===== config.mk =====
export PLATFORM = ihp-sg13g2
export DESIGN_NAME = cp0_exception_unit
export DESIGN_NICKNAME = d
export VERILOG_FILES = /design/src/rtl/cp0_pkg.sv /design/src/rtl/cp0_prio_enc.sv /design/src/rtl/cp0_exception_unit.sv
export SDC_FILE = /design/constraint.sdc
export NUM_CORES = 1
export LEC_CHECK = 0
export BUFFER_PORTS_ARGS = -buffer_cell sg13g2_buf_2
export CORE_MARGIN = 20
export CORE_UTILIZATION = 56
export CTS_CLUSTER_SIZE = 4
export DETAILED_ROUTE_END_ITERATION = 7
export PLACE_DENSITY = 0.83
export SLEW_MARGIN = 25
export SYNTH_ARGS = -nofsm -noshare
export SYNTH_HDL_FRONTEND = slang
export SYNTH_SLANG_ARGS = --single-unit

===== constraint.sdc =====
create_clock -name clk -period 1.7 [get_ports clk]
set_clock_uncertainty 0.15 [all_clocks]
set_input_delay 0.17 -clock clk [delete_from_list [all_inputs] [get_ports clk]]
set_output_delay 0.17 -clock clk [all_outputs]
set_load 0.02 [all_outputs]

===== src/rtl/cp0_pkg.sv =====
// Shared CP0 definitions: register map, SR/CAUSE field positions, exception
// source ordering, ExcCode table and FSM state type.
package cp0_pkg;

  localparam logic [4:0] REG_BADVA   = 5'd8;
  localparam logic [4:0] REG_COUNT   = 5'd9;
  localparam logic [4:0] REG_COMPARE = 5'd11;
  localparam logic [4:0] REG_SR      = 5'd12;
  localparam logic [4:0] REG_CAUSE   = 5'd13;
  localparam logic [4:0] REG_EPC     = 5'd14;

  localparam int unsigned SR_IE     = 0;
  localparam int unsigned SR_EXL    = 1;
  localparam int unsigned SR_UM     = 4;
  localparam int unsigned SR_IM_LO  = 8;
  localparam logic [31:0] SR_WMASK  = 32'h0000_FF13;
  localparam logic [31:0] SR_RESET  = 32'h0000_0010;

  localparam int unsigned CAUSE_CODE_LO = 2;
  localparam int unsigned CAUSE_IP_LO   = 8;
  localparam int unsigned CAUSE_IRQ_LO  = 10;
  localparam int unsigned CAUSE_TIP     = 15;

  // Bit positions in exc_valid; lower bit = higher priority.
  localparam int unsigned EXC_ADDRL   = 0;
  localparam int unsigned EXC_ADDRS   = 1;
  localparam int unsigned EXC_RI      = 2;
  localparam int unsigned EXC_OVF     = 3;
  localparam int unsigned EXC_TR      = 4;
  localparam int unsigned EXC_SYSCALL = 5;

  localparam logic [4:0] CODE_INT     = 5'd0;
  localparam logic [4:0] CODE_ADDRL   = 5'd4;
  localparam logic [4:0] CODE_ADDRS   = 5'd5;
  localparam logic [4:0] CODE_SYSCALL = 5'd8;
  localparam logic [4:0] CODE_RI      = 5'd10;
  localparam logic [4:0] CODE_OVF     = 5'd12;
  localparam logic [4:0] CODE_TR      = 5'd13;

  typedef enum logic [1:0] {StRun, StEnter, StReturn} cp0_state_e;

  function automatic logic [4:0] exc_code(input logic [31:0] idx);
    case (idx)
      EXC_ADDRL:   return CODE_ADDRL;
      EXC_ADDRS:   return CODE_ADDRS;
      EXC_RI:      return CODE_RI;
      EXC_OVF:     return CODE_OVF;
      EXC_TR:      return CODE_TR;
      EXC_SYSCALL: return CODE_SYSCALL;
      default:     return CODE_INT;
    endcase
  endfunction

endpackage


===== src/rtl/cp0_prio_enc.sv =====
// Priority encoder: reports whether any request is set and the index of the
// lowest set bit.
module cp0_prio_enc #(
  parameter int unsigned Width = 6,
  parameter int unsigned IdxW  = 3
) (
  input  logic [Width-1:0] req_i,
  output logic             valid_o,
  output logic [IdxW-1:0]  idx_o
);

  always_comb begin
    valid_o = 1'b0;
    idx_o   = '0;
    // Scan downwards so the lowest set bit is the last one written.
    for (int i = int'(Width) - 1; i >= 0; i--) begin
      if (req_i[i]) begin
        valid_o = 1'b1;
        idx_o   = IdxW'(i);
      end
    end
  end

endmodule


===== src/rtl/cp0_exception_unit.sv =====
// Coprocessor 0: exception/interrupt prioritisation, status registers, timer
// and one-cycle registered pipeline redirect on exception entry and eret.
module cp0_exception_unit
  import cp0_pkg::*;
#(
  parameter int unsigned NUM_EXC    = 6,
  parameter int unsigned NUM_IRQ    = 5,
  parameter logic [31:0] KERNEL_VEC = 32'h8000_0180,
  parameter bit          TIMER_EN   = 1'b1
) (
  input  logic               clk,
  input  logic               reset,
  input  logic               mtc0_en_i,
  input  logic [4:0]         wreg_i,
  input  logic [31:0]        wdata_i,
  input  logic [4:0]         rreg_i,
  output logic [31:0]        rdata_o,
  input  logic [NUM_EXC-1:0] exc_valid_i,
  input  logic [31:0]        exc_pc_i,
  input  logic [31:0]        exc_badva_i,
  input  logic [NUM_IRQ-1:0] irq_i,
  input  logic               eret_i,
  output logic               flush_o,
  output logic               pc_select_o,
  output logic [31:0]        pc_target_o,
  output logic [31:0]        epc_o,
  output logic               cpu_mode_o
);

  localparam int unsigned IdxW = (NUM_EXC > 1) ? $clog2(NUM_EXC) : 1;

  cp0_state_e  state_q, state_d;
  logic        flush_q, flush_d;
  logic        pc_sel_q, pc_sel_d;
  logic [31:0] pc_target_q, pc_target_d;
  logic [31:0] badva_q, badva_d;
  logic [31:0] count_q, count_d;
  logic [31:0] compare_q, compare_d;
  logic [31:0] sr_q, sr_d;
  logic [31:0] cause_q, cause_d;
  logic [31:0] epc_q, epc_d;

  logic            exc_any;
  logic [IdxW-1:0] exc_idx;
  logic [31:0]     win_idx;
  logic            int_req;

  cp0_prio_enc #(
    .Width (NUM_EXC),
    .IdxW  (IdxW)
  ) u_prio_enc (
    .req_i   (exc_valid_i),
    .valid_o (exc_any),
    .idx_o   (exc_idx)
  );

  assign win_idx = {{(32 - IdxW){1'b0}}, exc_idx};
  assign int_req = sr_q[SR_IE] & ~sr_q[SR_EXL] &
                   (|(cause_q[CAUSE_IP_LO +: 8] & sr_q[SR_IM_LO +: 8]));

  always_comb begin
    state_d     = state_q;
    flush_d     = 1'b0;
    pc_sel_d    = 1'b0;
    pc_target_d = pc_target_q;
    badva_d     = badva_q;
    count_d     = count_q;
    compare_d   = compare_q;
    sr_d        = sr_q;
    cause_d     = cause_q;
    epc_d       = epc_q;

    if (TIMER_EN) begin
      count_d = count_q + 32'd1;
      if (count_q == compare_q) cause_d[CAUSE_TIP] = 1'b1;
    end
    cause_d[CAUSE_IRQ_LO +: NUM_IRQ] = irq_i;

    // Software writes first so that exception field updates below override them.
    if (mtc0_en_i) begin
      case (wreg_i)
        REG_COUNT: if (TIMER_EN) count_d = wdata_i;
        REG_COMPARE: begin
          if (TIMER_EN) begin
            compare_d          = wdata_i;
            cause_d[CAUSE_TIP] = 1'b0;
          end
        end
        REG_SR:    sr_d = wdata_i & SR_WMASK;
        REG_CAUSE: cause_d[CAUSE_IP_LO +: 2] = wdata_i[CAUSE_IP_LO +: 2];
        REG_EPC:   epc_d = wdata_i;
        default: ;
      endcase
    end

    unique case (state_q)
      StRun: begin
        if (exc_any || int_req) begin
          state_d     = StEnter;
          flush_d     = 1'b1;
          pc_sel_d    = 1'b1;
          pc_target_d = KERNEL_VEC;
          cause_d[CAUSE_CODE_LO +: 5] = exc_any ? exc_code(win_idx) : CODE_INT;
          if (!sr_q[SR_EXL]) epc_d = exc_pc_i;
          sr_d[SR_EXL] = 1'b1;
          if (exc_any && (win_idx == EXC_ADDRL || win_idx == EXC_ADDRS)) begin
            badva_d = exc_badva_i;
          end
        end else if (eret_i) begin
          state_d      = StReturn;
          flush_d      = 1'b1;
          pc_sel_d     = 1'b1;
          pc_target_d  = epc_q;
          sr_d[SR_EXL] = 1'b0;
        end
      end
      default: state_d = StRun;
    endcase
  end

  always_ff @(posedge clk) begin
    if (reset) begin
      state_q     <= StRun;
      flush_q     <= 1'b0;
      pc_sel_q    <= 1'b0;
      pc_target_q <= '0;
      badva_q     <= '0;
      count_q     <= '0;
      compare_q   <= 32'hFFFF_FFFF;
      sr_q        <= SR_RESET;
      cause_q     <= '0;
      epc_q       <= '0;
    end else begin
      state_q     <= state_d;
      flush_q     <= flush_d;
      pc_sel_q    <= pc_sel_d;
      pc_target_q <= pc_target_d;
      badva_q     <= badva_d;
      count_q     <= count_d;
      compare_q   <= compare_d;
      sr_q        <= sr_d;
      cause_q     <= cause_d;
      epc_q       <= epc_d;
    end
  end

  always_comb begin
    rdata_o = '0;
    case (rreg_i)
      REG_BADVA:   rdata_o = badva_q;
      REG_COUNT:   rdata_o = TIMER_EN ? count_q : '0;
      REG_COMPARE: rdata_o = TIMER_EN ? compare_q : '0;
      REG_SR:      rdata_o = sr_q;
      REG_CAUSE:   rdata_o = cause_q;
      REG_EPC:     rdata_o = epc_q;
      default: ;
    endcase
  end

  assign flush_o     = flush_q;
  assign pc_select_o = pc_sel_q;
  assign pc_target_o = pc_target_q;
  assign epc_o       = epc_q;
  assign cpu_mode_o  = sr_q[SR_EXL] | ~sr_q[SR_UM];

endmodule


======== Yosys cells after proc, flatten, opt, wreduce, memory -nomap -nowiden ========
Index checks and enable logic that the tools add are counted.
storage, ports and cells
  output and inout port bits .............. 99
  flip-flop bits (word level) ............. 187
  input bits .............................. 121
operators by class
  reductions and logical operators ........ 15
  $add $sub $neg .......................... 1
  bitwise operators ....................... 7
  equality and inequality tests ........... 17
  multiplexer cells ....................... 36
operators with widths
  kind                     count
  $mux W32                 9
  $pmux W32 S6             1
  $eq A5 B4 Y1 const B     11
  $add A32 B1 Y32 const B  1
  $eq A32 B32 Y1           1
  $logic_not A32 Y1        1
  $pmux W4 S6              1
  $mux W3                  6
  $mux W1                  16
  $reduce_and A2 Y1        5
  $and A8 B8 Y8            1
  $reduce_or A8 Y1         1
  $eq A3 B2 Y1 const B     2
  $eq A3 B3 Y1 const B     2
  $mux W5                  1
  $mux W2                  2
  $eq A3 B1 Y1 const B     1
  $not A1 Y1               3
  $reduce_and A3 Y1        1
  $reduce_or A3 Y1         1
  $and A1 B1 Y1            2
  $logic_not A2 Y1         1
  $logic_or A1 B1 Y1       2
  $reduce_bool A2 Y1       1
  other kinds (3)          3

======== Logic depth before layout (Yosys ltp) ========
Gate-level depths: netlist (run 1).
  depth in word-level cells ............... 10
  mapped depth ............................ 9
  depth with buffers taken out ............ 5

======== Hierarchy ========
From an unflattened synthesis (run 1), not the netlist that was laid out.
unflattened totals
  cells, all modules ...................... 1,164
  area, all modules ....................... 18,641.8 um^2
by module, submodules not included
  module              times used  area an instance (um^2)  cells each
  cp0_exception_unit  1           18,543.8                 1,154
  cp0_prio_enc        1           98.0                     10

======== Worst setup path after synthesis (run 1) ========
OpenSTA, ideal clock, no wires.
  kind .................................... register -> register
  start point ............................. reg count_q[3]
  end point ............................... reg count_q[26]
  stages on the path, launching flop included .. 10
  period minus slack after synthesis ...... 1.413 ns
  arrival ................................. 1.134 ns
  library setup time ...................... 0.128 ns
  required time ........................... 1.422 ns
  slack ................................... 0.287 ns
  cell sequence ........................... dfrbpq_1 > buf_2 > and3_1 > buf_1 > nand4_1 > buf_4 > buf_4 > nor4_1 > xnor2_1 > a21oi_1
on the way
  cells in the longest elaborated chain, start to end .. 3
ends and longest elaborated chain
  element                 line                       source
  from (decl)             cp0_exception_unit.sv:37   logic [31:0] count_q, count_d;
  from (signal assigned)  cp0_exception_unit.sv:139  count_q <= count_d;
  $add A32 B1 Y32 *       cp0_exception_unit.sv:74   count_d = count_q + 32'd1;
  $mux W32                cp0_exception_unit.sv:81   case (wreg_i)
  $mux W32 *              cp0_exception_unit.sv:80   if (mtc0_en_i) begin
Mark *: on every way between the ends. The rest lies on a longest branch, timed or not.
A chain may end at the register's enable or synchronous reset.

======== Worst setup path in the final report (run 1) ========
  start point ............................. in rreg_i[3]
  end point ............................... out rdata_o[14]
on the way
  cells in the longest elaborated chain, start to end .. 2
  elaborated cells between the ends (all ways) .. 7
ends and longest elaborated chain
  element         line                       source
  from (decl)     cp0_exception_unit.sv:16   input logic [4:0] rreg_i,
  $eq A5 B4 Y1    cp0_exception_unit.sv:149  case (rreg_i)
  $pmux W32 S6 *  cp0_exception_unit.sv:149
  to (decl)       cp0_exception_unit.sv:17   output logic [31:0] rdata_o,
Marks and branches as above.

==> results.tsv, run 1 <==
metric	value	unit
ys_ff_latch	186	
cp.arrival	1.35	ns
nNetsFinal	1949	
peakVddDrop	14.8	mV
cts_root_buffer	buf_8	
synth.distinct_cells	31	
cts_buffers	49	
fp.dieH	222	um
final_common_cell	buf_2	
relSlewSlack	83.8	%
path_max_fanout	5	
clk_latency	0.38	ns
layout_min_cycle_time	1.67	ns
slew_violations	0	
fin_cells	1832	
dp_hpwl	42400	um
worstHoldPathType	in -> reg	
path_clk_slew	0.03	ns
wl_per_cell	31.8	um
p_leak	610	nW
syn_avg_cell_area	15.5	um2
crit_family	simple AND/OR/NAND/NOR gates	
max_slew.worst_pin.slew	0.406	ns
overflow	0	
setup_viol	0	
powerDensity	438	nW/um2
critPathLaunchType	primary input	
period_share	98.5	%
vias	11500	
syn_inst	1194	
max-cap-violations	0	
grt_pass1_vias	10900	
io_buffers	219	
finalHoldViolations	0	
critPathSlowestCell	nand2b_1	
ys_seq_area_share	49.3	%
core	32200	um2
critical_path_required	1.38	ns
drtPass1Iterations	5	
ys_warn_count	1	
cp-end-kind	output pin	
path_cells	buf_2, nor2b_1, nand2b_1, nor3_1, buf_2, buf_1, a22oi_1, nand3_1, buf_2	
max_freq	597	MHz
grt_pass1_wl	83800	um
placedCellCount	1658	
vias_per_cell	6.30	
layout_common_cells	buf_2 (240), nand2_1 (224), tiehi (186), dfrbpq_1 (185), buf_1 (150)	
initial_core_util	57.3	%
drv_fanout	1	
rows	47	
place.gp.congestion	0.582	
well_tap_count	0	
crit_type	in -> out	
drtIter0Drc	998	
ys_dominant_reg_cell	dfrbpq_1	
violations	fanout limit	
ioPinCount	220	
cp_common_cell	buf_2	
rsz0062_at_grt	yes	
track_usage	15.3	%
ant_nets	0	
dieArea	49100	um2
antenna_cells	0	
drive_gt1_share	17.0	%
synthToLayoutAreaGrowth	40.1	%
netlist_area	18500	um2
antenna_found_initial	0	
worst-path-buf-inv	4	
slowest_delay	0.16	ns
numClockSinks	186	
routed_wl	58200	um
drcViolationCount	0	
clk_path_buf_depth	3	
grt_max_degree	17	
power.total	11.3	mW
cts-htree-levels	5	
die_w	222	um
status	complete, but fails checks	
cts_tree	done	
==> final timing paths <==
path	cells past startpoint	to	startpoint	slack, ns
max	9	rdata_o[14]	rreg_i[3]	0.03
min reg2reg	2	badva_q[3]	badva_q[3]	0.15
min	5	count_q[11]	wreg_i[1]	0.03
max reg2reg	8	cause_q[2]	cause_q[8]	0.07
==> worst reg2reg max path, stage delays in order, from the launching register on <==
cell	delay (ns)
dfrbpq_1	0.22
a22oi_1	0.10
nand4_1	0.07
buf_4	0.11
buf_1	0.09
a21oi_2	0.09
or4_1	0.20
dlygate4sd3_1	0.39
a21oi_1	0.08
==> cell usage after synthesis (31+ instances only) <==
| cell type | count | share of area, % |
|---|---|---|
| a22oi_1 | 78 | 4.6 |
| dfrbpq_1 | 186 | 49 |
| a221oi_1 | 35 | 2.7 |
| nand4_1 | 50 | 2.9 |
| inv_1 | 41 | 1.2 |
| a21oi_1 | 73 | 3.6 |
| a21o_1 | 31 | 2.1 |
| nand2_1 | 224 | 8.8 |
| nand2b_1 | 71 | 3.5 |
| nor3_1 | 47 | 2.3 |
| xnor2_1 | 56 | 4.4 |
| nand3_1 | 66 | 3.2 |
| nor2_1 | 32 | 1.3 |
| buf_1 | 104 | 4.1 |
==> state kept, by name (all words and copies together) (netlist names) <==
name / flops
badva_q: 32
cause_q: 12
compare_q: 32
count_q: 32
epc_o: 32
pc_select_o: 1
pc_target_o: 32
sr_q: 11
state_q: 2
==> report_power, final <==
group          internal [mW]  total [mW]  switching [mW]
Sequential              6.00        6.12           0.115
Combinational          0.429       0.961           0.532
Clock                   2.80        4.26            1.46
Total                   9.24        11.3            2.10
==> routing by layer <==
layer	vias up	global-route usage (%)	wire length, um
Metal5	-	0	99
Metal1	5400	-	-
Metal4	8	2.17	6640
Metal3	828	21.4	23200
Metal2	5313	40.1	28300
==> area by class of cell <==
cell class | count | area, um2
Clock inverter | 6 | 32.7
Timing Repair Buffer | 519 | 5450
Tie cell | 186 | 1350
Clock buffer | 49 | 1500
Inverter | 41 | 223
Sequential cell | 186 | 9110
Fill cell | 1217 | 6330
Multi-Input combinational cell | 845 | 8220
==> cell families (layout without fill, tap and decap cells) <==
family                 after synthesis  count (layout)  synth area share (%)
buffers and inverters              162             615                  6.32
flip-flops                         186             186                  49.3
multiplexers                         4               4                 0.393
other                                1             186                0.0393
XOR/XNOR                            61              61                  4.79
AO/OA/AOI/OAI                      246             246                  14.5
AND/OR/NAND/NOR                    534             534                  24.7
==> what timing repair did <==
item / CTS / global route
setup buffers: 0 / 5
cloned: 0 / 0
hold buffers: 114 / 0
gates resized for setup: 1 / 8
endpoints found under the hold margin: 155 / 0
setup endpoints to repair: 3 / 41
pin swaps: 0 / 1
==> metrics by stage <==
step / cell area [um2] / hold WS (ns) / setup TNS [ns] / setup slack, ns / utilization [%]
2_1_floorplan: 19800 / 0.110 / 0 / 0.287 / -
3_3_place_gp: 22400 / 0.140 / 0 / 0.0778 / 69.5
3_5_place_dp: 22400 / 0.143 / 0 / 0.00128 / 69.6
4_1_cts: 25800 / 0.0101 / 0 / 0.0155 / 80.1
5_1_grt: 25900 / 0.0147 / -0.0415 / -0.0190 / 80.4
6_report: 25900 / 0.0350 / 0 / 0.0258 / 80.4
(Power assumes the default switching activity.)
==> run 2, diff against run 1 <==
- clock period: 1.7 -> 1.55 ns (I/O delays scaled with it)
==> results.tsv, run 2 (synthesis gave the netlist of run 1 again) <==
metric	value	unit
synthToLayoutAreaGrowth	42.2	%
io_buffers	219	
well_tap_count	0	
grt_pass1_wl	83200	um
path_max_fanout	8	
hold_ws	0.156	ns
use_metal2	39.2	%
initial_core_util	57.3	%
dp_hpwl	41600	um
drcViolationCount	0	
grt_pass1_vias	11000	
vias	11600	
p_seq_share	53.8	%
rows	47	
pre_cts_ws	-0.0270	ns
rrSetupSlack	0.008	ns
cp_common_cell	a21o_1	
fin_cells	1854	
antenna_found_initial	0	
core	32200	um2
ant_nets	0	
routed_wl	58000	um
path_clk_slew	0.03	ns
netSwitchingFraction	18.5	%
numClockSinks	186	
period_share	99.5	%
final_area	26300	um2
drtIter0Drc	1067	
placed_area	22600	um2
critPathSlowestCell	dlygate4sd3_1	
final_common_cell	buf_2	
crit_type	in -> reg	
violations	fanout limit	
worstHoldPathType	reg -> reg	
wl_per_cell	31.3	um
switchingPower	2.31	mW
layout_common_cells	buf_2 (259), nand2_1 (223), tiehi (186), dfrbpq_1 (185), buf_1 (136)	
dieArea	49100	um2
placedCellCount	1676	
setup_viol	0	
powerDensity	474	nW/um2
max-cap-violations	0	
critical_path_required	1.66	ns
cp-end-kind	register	
clockPowerShare	37.5	%
fin_ws	0.00775	ns
setup-tns-final	0	ns
nNetsFinal	1971	
path_cells	dlygate4sd3_1, buf_2, nor4_2, nand2_2, a21o_1, buf_4, buf_1, nor3_1, a21o_1	
critPathLaunchType	primary input	
fillCellCount	1190	
relSlewSlack	86.1	%
drtPass1Iterations	6	
place.gp.congestion	0.591	
overflow	0	
final_util	81.6	%
internal_power	10.2	mW
cp.arrival	1.65	ns
die_w	222	um
peakVddDrop	16.5	mV
grt_max_degree	17	
clk_path_buf_depth	3	
p_leak	596	nW
track_usage	15.2	%
max_slew.worst_pin.slew	0.349	ns
busiest_layer	Metal2	
clk_latency	0.38	ns
use_metal3	21.8	%
slew_violations	0	
use_metal4	1.90	%
finalHoldViolations	0	
power.total	12.5	mW
cts_root_buffer	buf_8	
vias_per_cell	6.28	
slowest_delay	0.36	ns
ioPinCount	220	
cts_buffers	49	
antenna_cells	0	
drv_fanout	1	
fp.dieH	222	um
layout_min_cycle_time	1.54	ns
drive_gt1_share	19.1	%
rsz0062_at_grt	yes	
max_freq	648	MHz
status	complete, but fails checks	
p_comb_share	8.7	%
cts-htree-levels	5	
cts_tree	done	
-- run 2: cell types whose count changed in the layout (fill, tap and decap cells not counted), moves of 2 or more --
cell and delta:
buf_1 -14, buf_2 +19, buf_4 +13, dlygate4sd3_1 +4, nor2_1 -3, nor2_2 +3, nor2b_1 -2, nor2b_2 +2
nor3_1 -3, nor3_2 +3, nor4_1 -2, nor4_2 +2
-- run 2: worst max-delay path: cells and delay by family --
| family | cells | cell delay, ns |
|---|---|---|
| and+or+nand+nor | 3 | 0.51 |
| buffers and inverters | 4 | 0.71 |
| AOI/OAI and AO/OA | 2 | 0.27 |
-- run 2: cell type report --
type / instances / area, um2 / share of cell area [%]
clock buffer: 49 / 1500 / 5.72
clock inverter: 6 / 32.7 / 0.124
inverter: 41 / 223 / 0.849
timing repair buffer: 541 / 5780 / 22.0
tie: 186 / 1350 / 5.13
multi-input combinational: 845 / 8290 / 31.5
sequential: 186 / 9110 / 34.7
-- run 2: final timing paths --
kind	startpoint	to	cells past startpoint
worst max register to register	count_q[8]	count_q[28]	7
worst min register to register	badva_q[17]	badva_q[17]	2
worst min-delay path	badva_q[17]	badva_q[17]	2
worst max-delay path	exc_valid_i[4]	pc_target_o[27]	9
-- run 2: routing by layer --
layer / up-vias / routed length [um]
Metal5: - / 30
Metal4: 6 / 5950
Metal3: 766 / 23800
Metal2: 5439 / 28200
Metal1: 5438 / -
-- run 2: repair_timing --
| item | CTS | global route |
|---|---|---|
| setup buffers | 0 | 5 |
| gates resized for setup | 1 | 30 |
| hold buffers | 118 | 0 |
| hold endpoints to repair | 156 | 0 |
| pin swaps | 0 | 8 |
| endpoints found under the setup margin | 1 | 117 |
-- run 2: power by group through the flow --
stage               clock network (mW)  logic (mW)  registers, mW
CTS                               4.65        1.02           6.70
global route                      4.86        1.16           6.71
global placement                     0       0.808           6.75
finish                            4.67        1.08           6.71
detailed placement                   0       0.828           6.75
floorplan                            0       0.395           6.74
==> run 3, diff against run 2 <==
- CORE_MARGIN: 20 -> unset
- HOLD_SLACK_MARGIN: unset -> 0.15
==> results.tsv, run 3 (synthesis gave the netlist of run 1 again) <==
metric	value	unit
layout_min_cycle_time	1.60	ns
relSlewSlack	85.1	%
rrSetupSlack	-0.01	ns
startpoint	rreg_i[3]	
grt_pass1_wl	86700	um
powerDensity	469	nW/um2
drtPass1Iterations	5	
cts_tree	done	
vias	12000	
status	complete, but fails checks	
drtIter0Drc	1228	
critPathLaunchType	primary input	
drv_fanout	1	
final_util	82.4	%
final_common_cell	buf_2	
die_w	217	um
antenna_found_initial	0	
period_share	103	%
p_leak	595	nW
drcViolationCount	0	
worstHoldPathType	reg -> reg	
layout_common_cells	buf_2 (247), nand2_1 (223), tiehi (186), dfrbpq_1 (181), buf_1 (151)	
track_usage	16.2	%
io_buffers	219	
crit_type	in -> out	
rows	47	
wl_per_cell	32.3	um
rsz0062_at_grt	yes	
setup-tns-final	-0.193	ns
rr_startpoint	cause_q[11]	
hold_ws	0.156	ns
cp.arrival	1.30	ns
critical_path_required	1.24	ns
dieArea	47000	um2
grt_max_degree	17	
path_max_fanout	8	
vias_per_cell	6.43	
cp_common_cell	buf_2	
ioPinCount	220	
ant_nets	0	
cp-end-kind	output pin	
max_freq	623	MHz
cp-endpoint	rdata_o[27]	
cts_buffers	49	
cts-htree-levels	5	
clk_path_buf_depth	3	
wl_metal2	29500	um
dp_hpwl	41700	um
grt_pass1_vias	11400	
path_cells	buf_2, nor2b_1, nand2_1, nor2_1, buf_8, buf_2, buf_1, a22oi_1, nand2_1, buf_2	
reg2reg_to	epc_o[3]	
path_clk_slew	0.03	ns
max-cap-violations	0	
r2r_cells	8	
critPathSlowestCell	nand2_1	
clk_latency	0.38	ns
numClockSinks	186	
overflow	0	
wl_metal3	24000	um
fp.dieH	217	um
place.gp.congestion	0.585	
initial_core_util	57.5	%
violations	fanout limit, setup timing	
antenna_cells	0	
wl_metal4	6590	um
fin_ws	-0.0541	ns
slowest_delay	0.15	ns
highest_layer	Metal5	
core	32100	um2
well_tap_count	0	
drive_gt1_share	18.6	%
peakVddDrop	27.0	mV
pre_cts_ws	-0.0184	ns
setup_viol	12	
cts_root_buffer	buf_8	
max_slew.worst_pin.slew	0.373	ns
nNetsFinal	1984	
synthToLayoutAreaGrowth	43.3	%
slew_violations	0	
routed_wl	60200	um
finalHoldViolations	0	
[run 3: changes by cell type in the layout (fill, tap and decap cells not counted), moves of 4 or more]
cell and delta:
buf_2 -12, buf_1 +15, dfrbpq_2 +4, buf_8 +5
dfrbpq_1 -4, dlygate4sd3_1 +8
[run 3: area by class of cell]
cell class / instances / area [um2]
Clock inverter: 6 / 32.7
Tie cell: 186 / 1350
Clock buffer: 49 / 1500
Sequential cell: 186 / 9120
Timing Repair Buffer: 554 / 5980
Fill cell: 1116 / 5660
Multi-Input combinational cell: 845 / 8280
Inverter: 41 / 223
[run 3: routing by layer]
| metal | track usage, % | vias up |
|---|---|---|
| Metal5 | 0 | - |
| Metal4 | 2.20 | 23 |
| Metal3 | 22.9 | 895 |
| Metal2 | 42.2 | 5628 |
| Metal1 | - | 5468 |
[run 3: timing repair]
item,4_1_cts,5_1_grt
pin swaps,0,16
hold buffers,126,1
setup buffers,0,10
setup endpoints to repair,5,104
gates resized for setup,1,51
cloned,0,0
endpoints found under the hold margin,169,5
[run 3: report_power, final]
group	internal [mW]	total [mW]	switching [mW]
Clock	3.08	4.63	1.56
Sequential	6.59	6.71	0.125
Combinational	0.478	1.08	0.602
[run 3: worst min path at each step]
stage                        to       startpoint  slack, ns  depth (start not counted)
floorplan           cause_q[10]         irq_i[0]        0.1                          1
global placement    badva_q[16]      badva_q[16]       0.14                          2
detailed placement  badva_q[17]      badva_q[17]       0.15                          2
CTS                    sr_q[13]        wreg_i[4]       0.15                          6
global route        badva_q[30]  exc_badva_i[30]       0.16                          4
finish              badva_q[17]      badva_q[17]       0.16                          2
[run 3: worst max-delay path: cells and delay by family]
family / cells / cell delay [ns]
and+or+nand+nor: 4 / 0.50
AOI/OAI and AO/OA: 1 / 0.10
buffers and inverters: 5 / 0.53
[run 3: metrics by stage]
step	total power, mW	instance area [um2]	std cells
floorplan	7.13	19800	1379
global placement	7.54	22600	1675
detailed placement	7.57	22600	1676
CTS	12.3	26200	1857
global route	12.7	26500	1867
finish	12.4	26500	1867
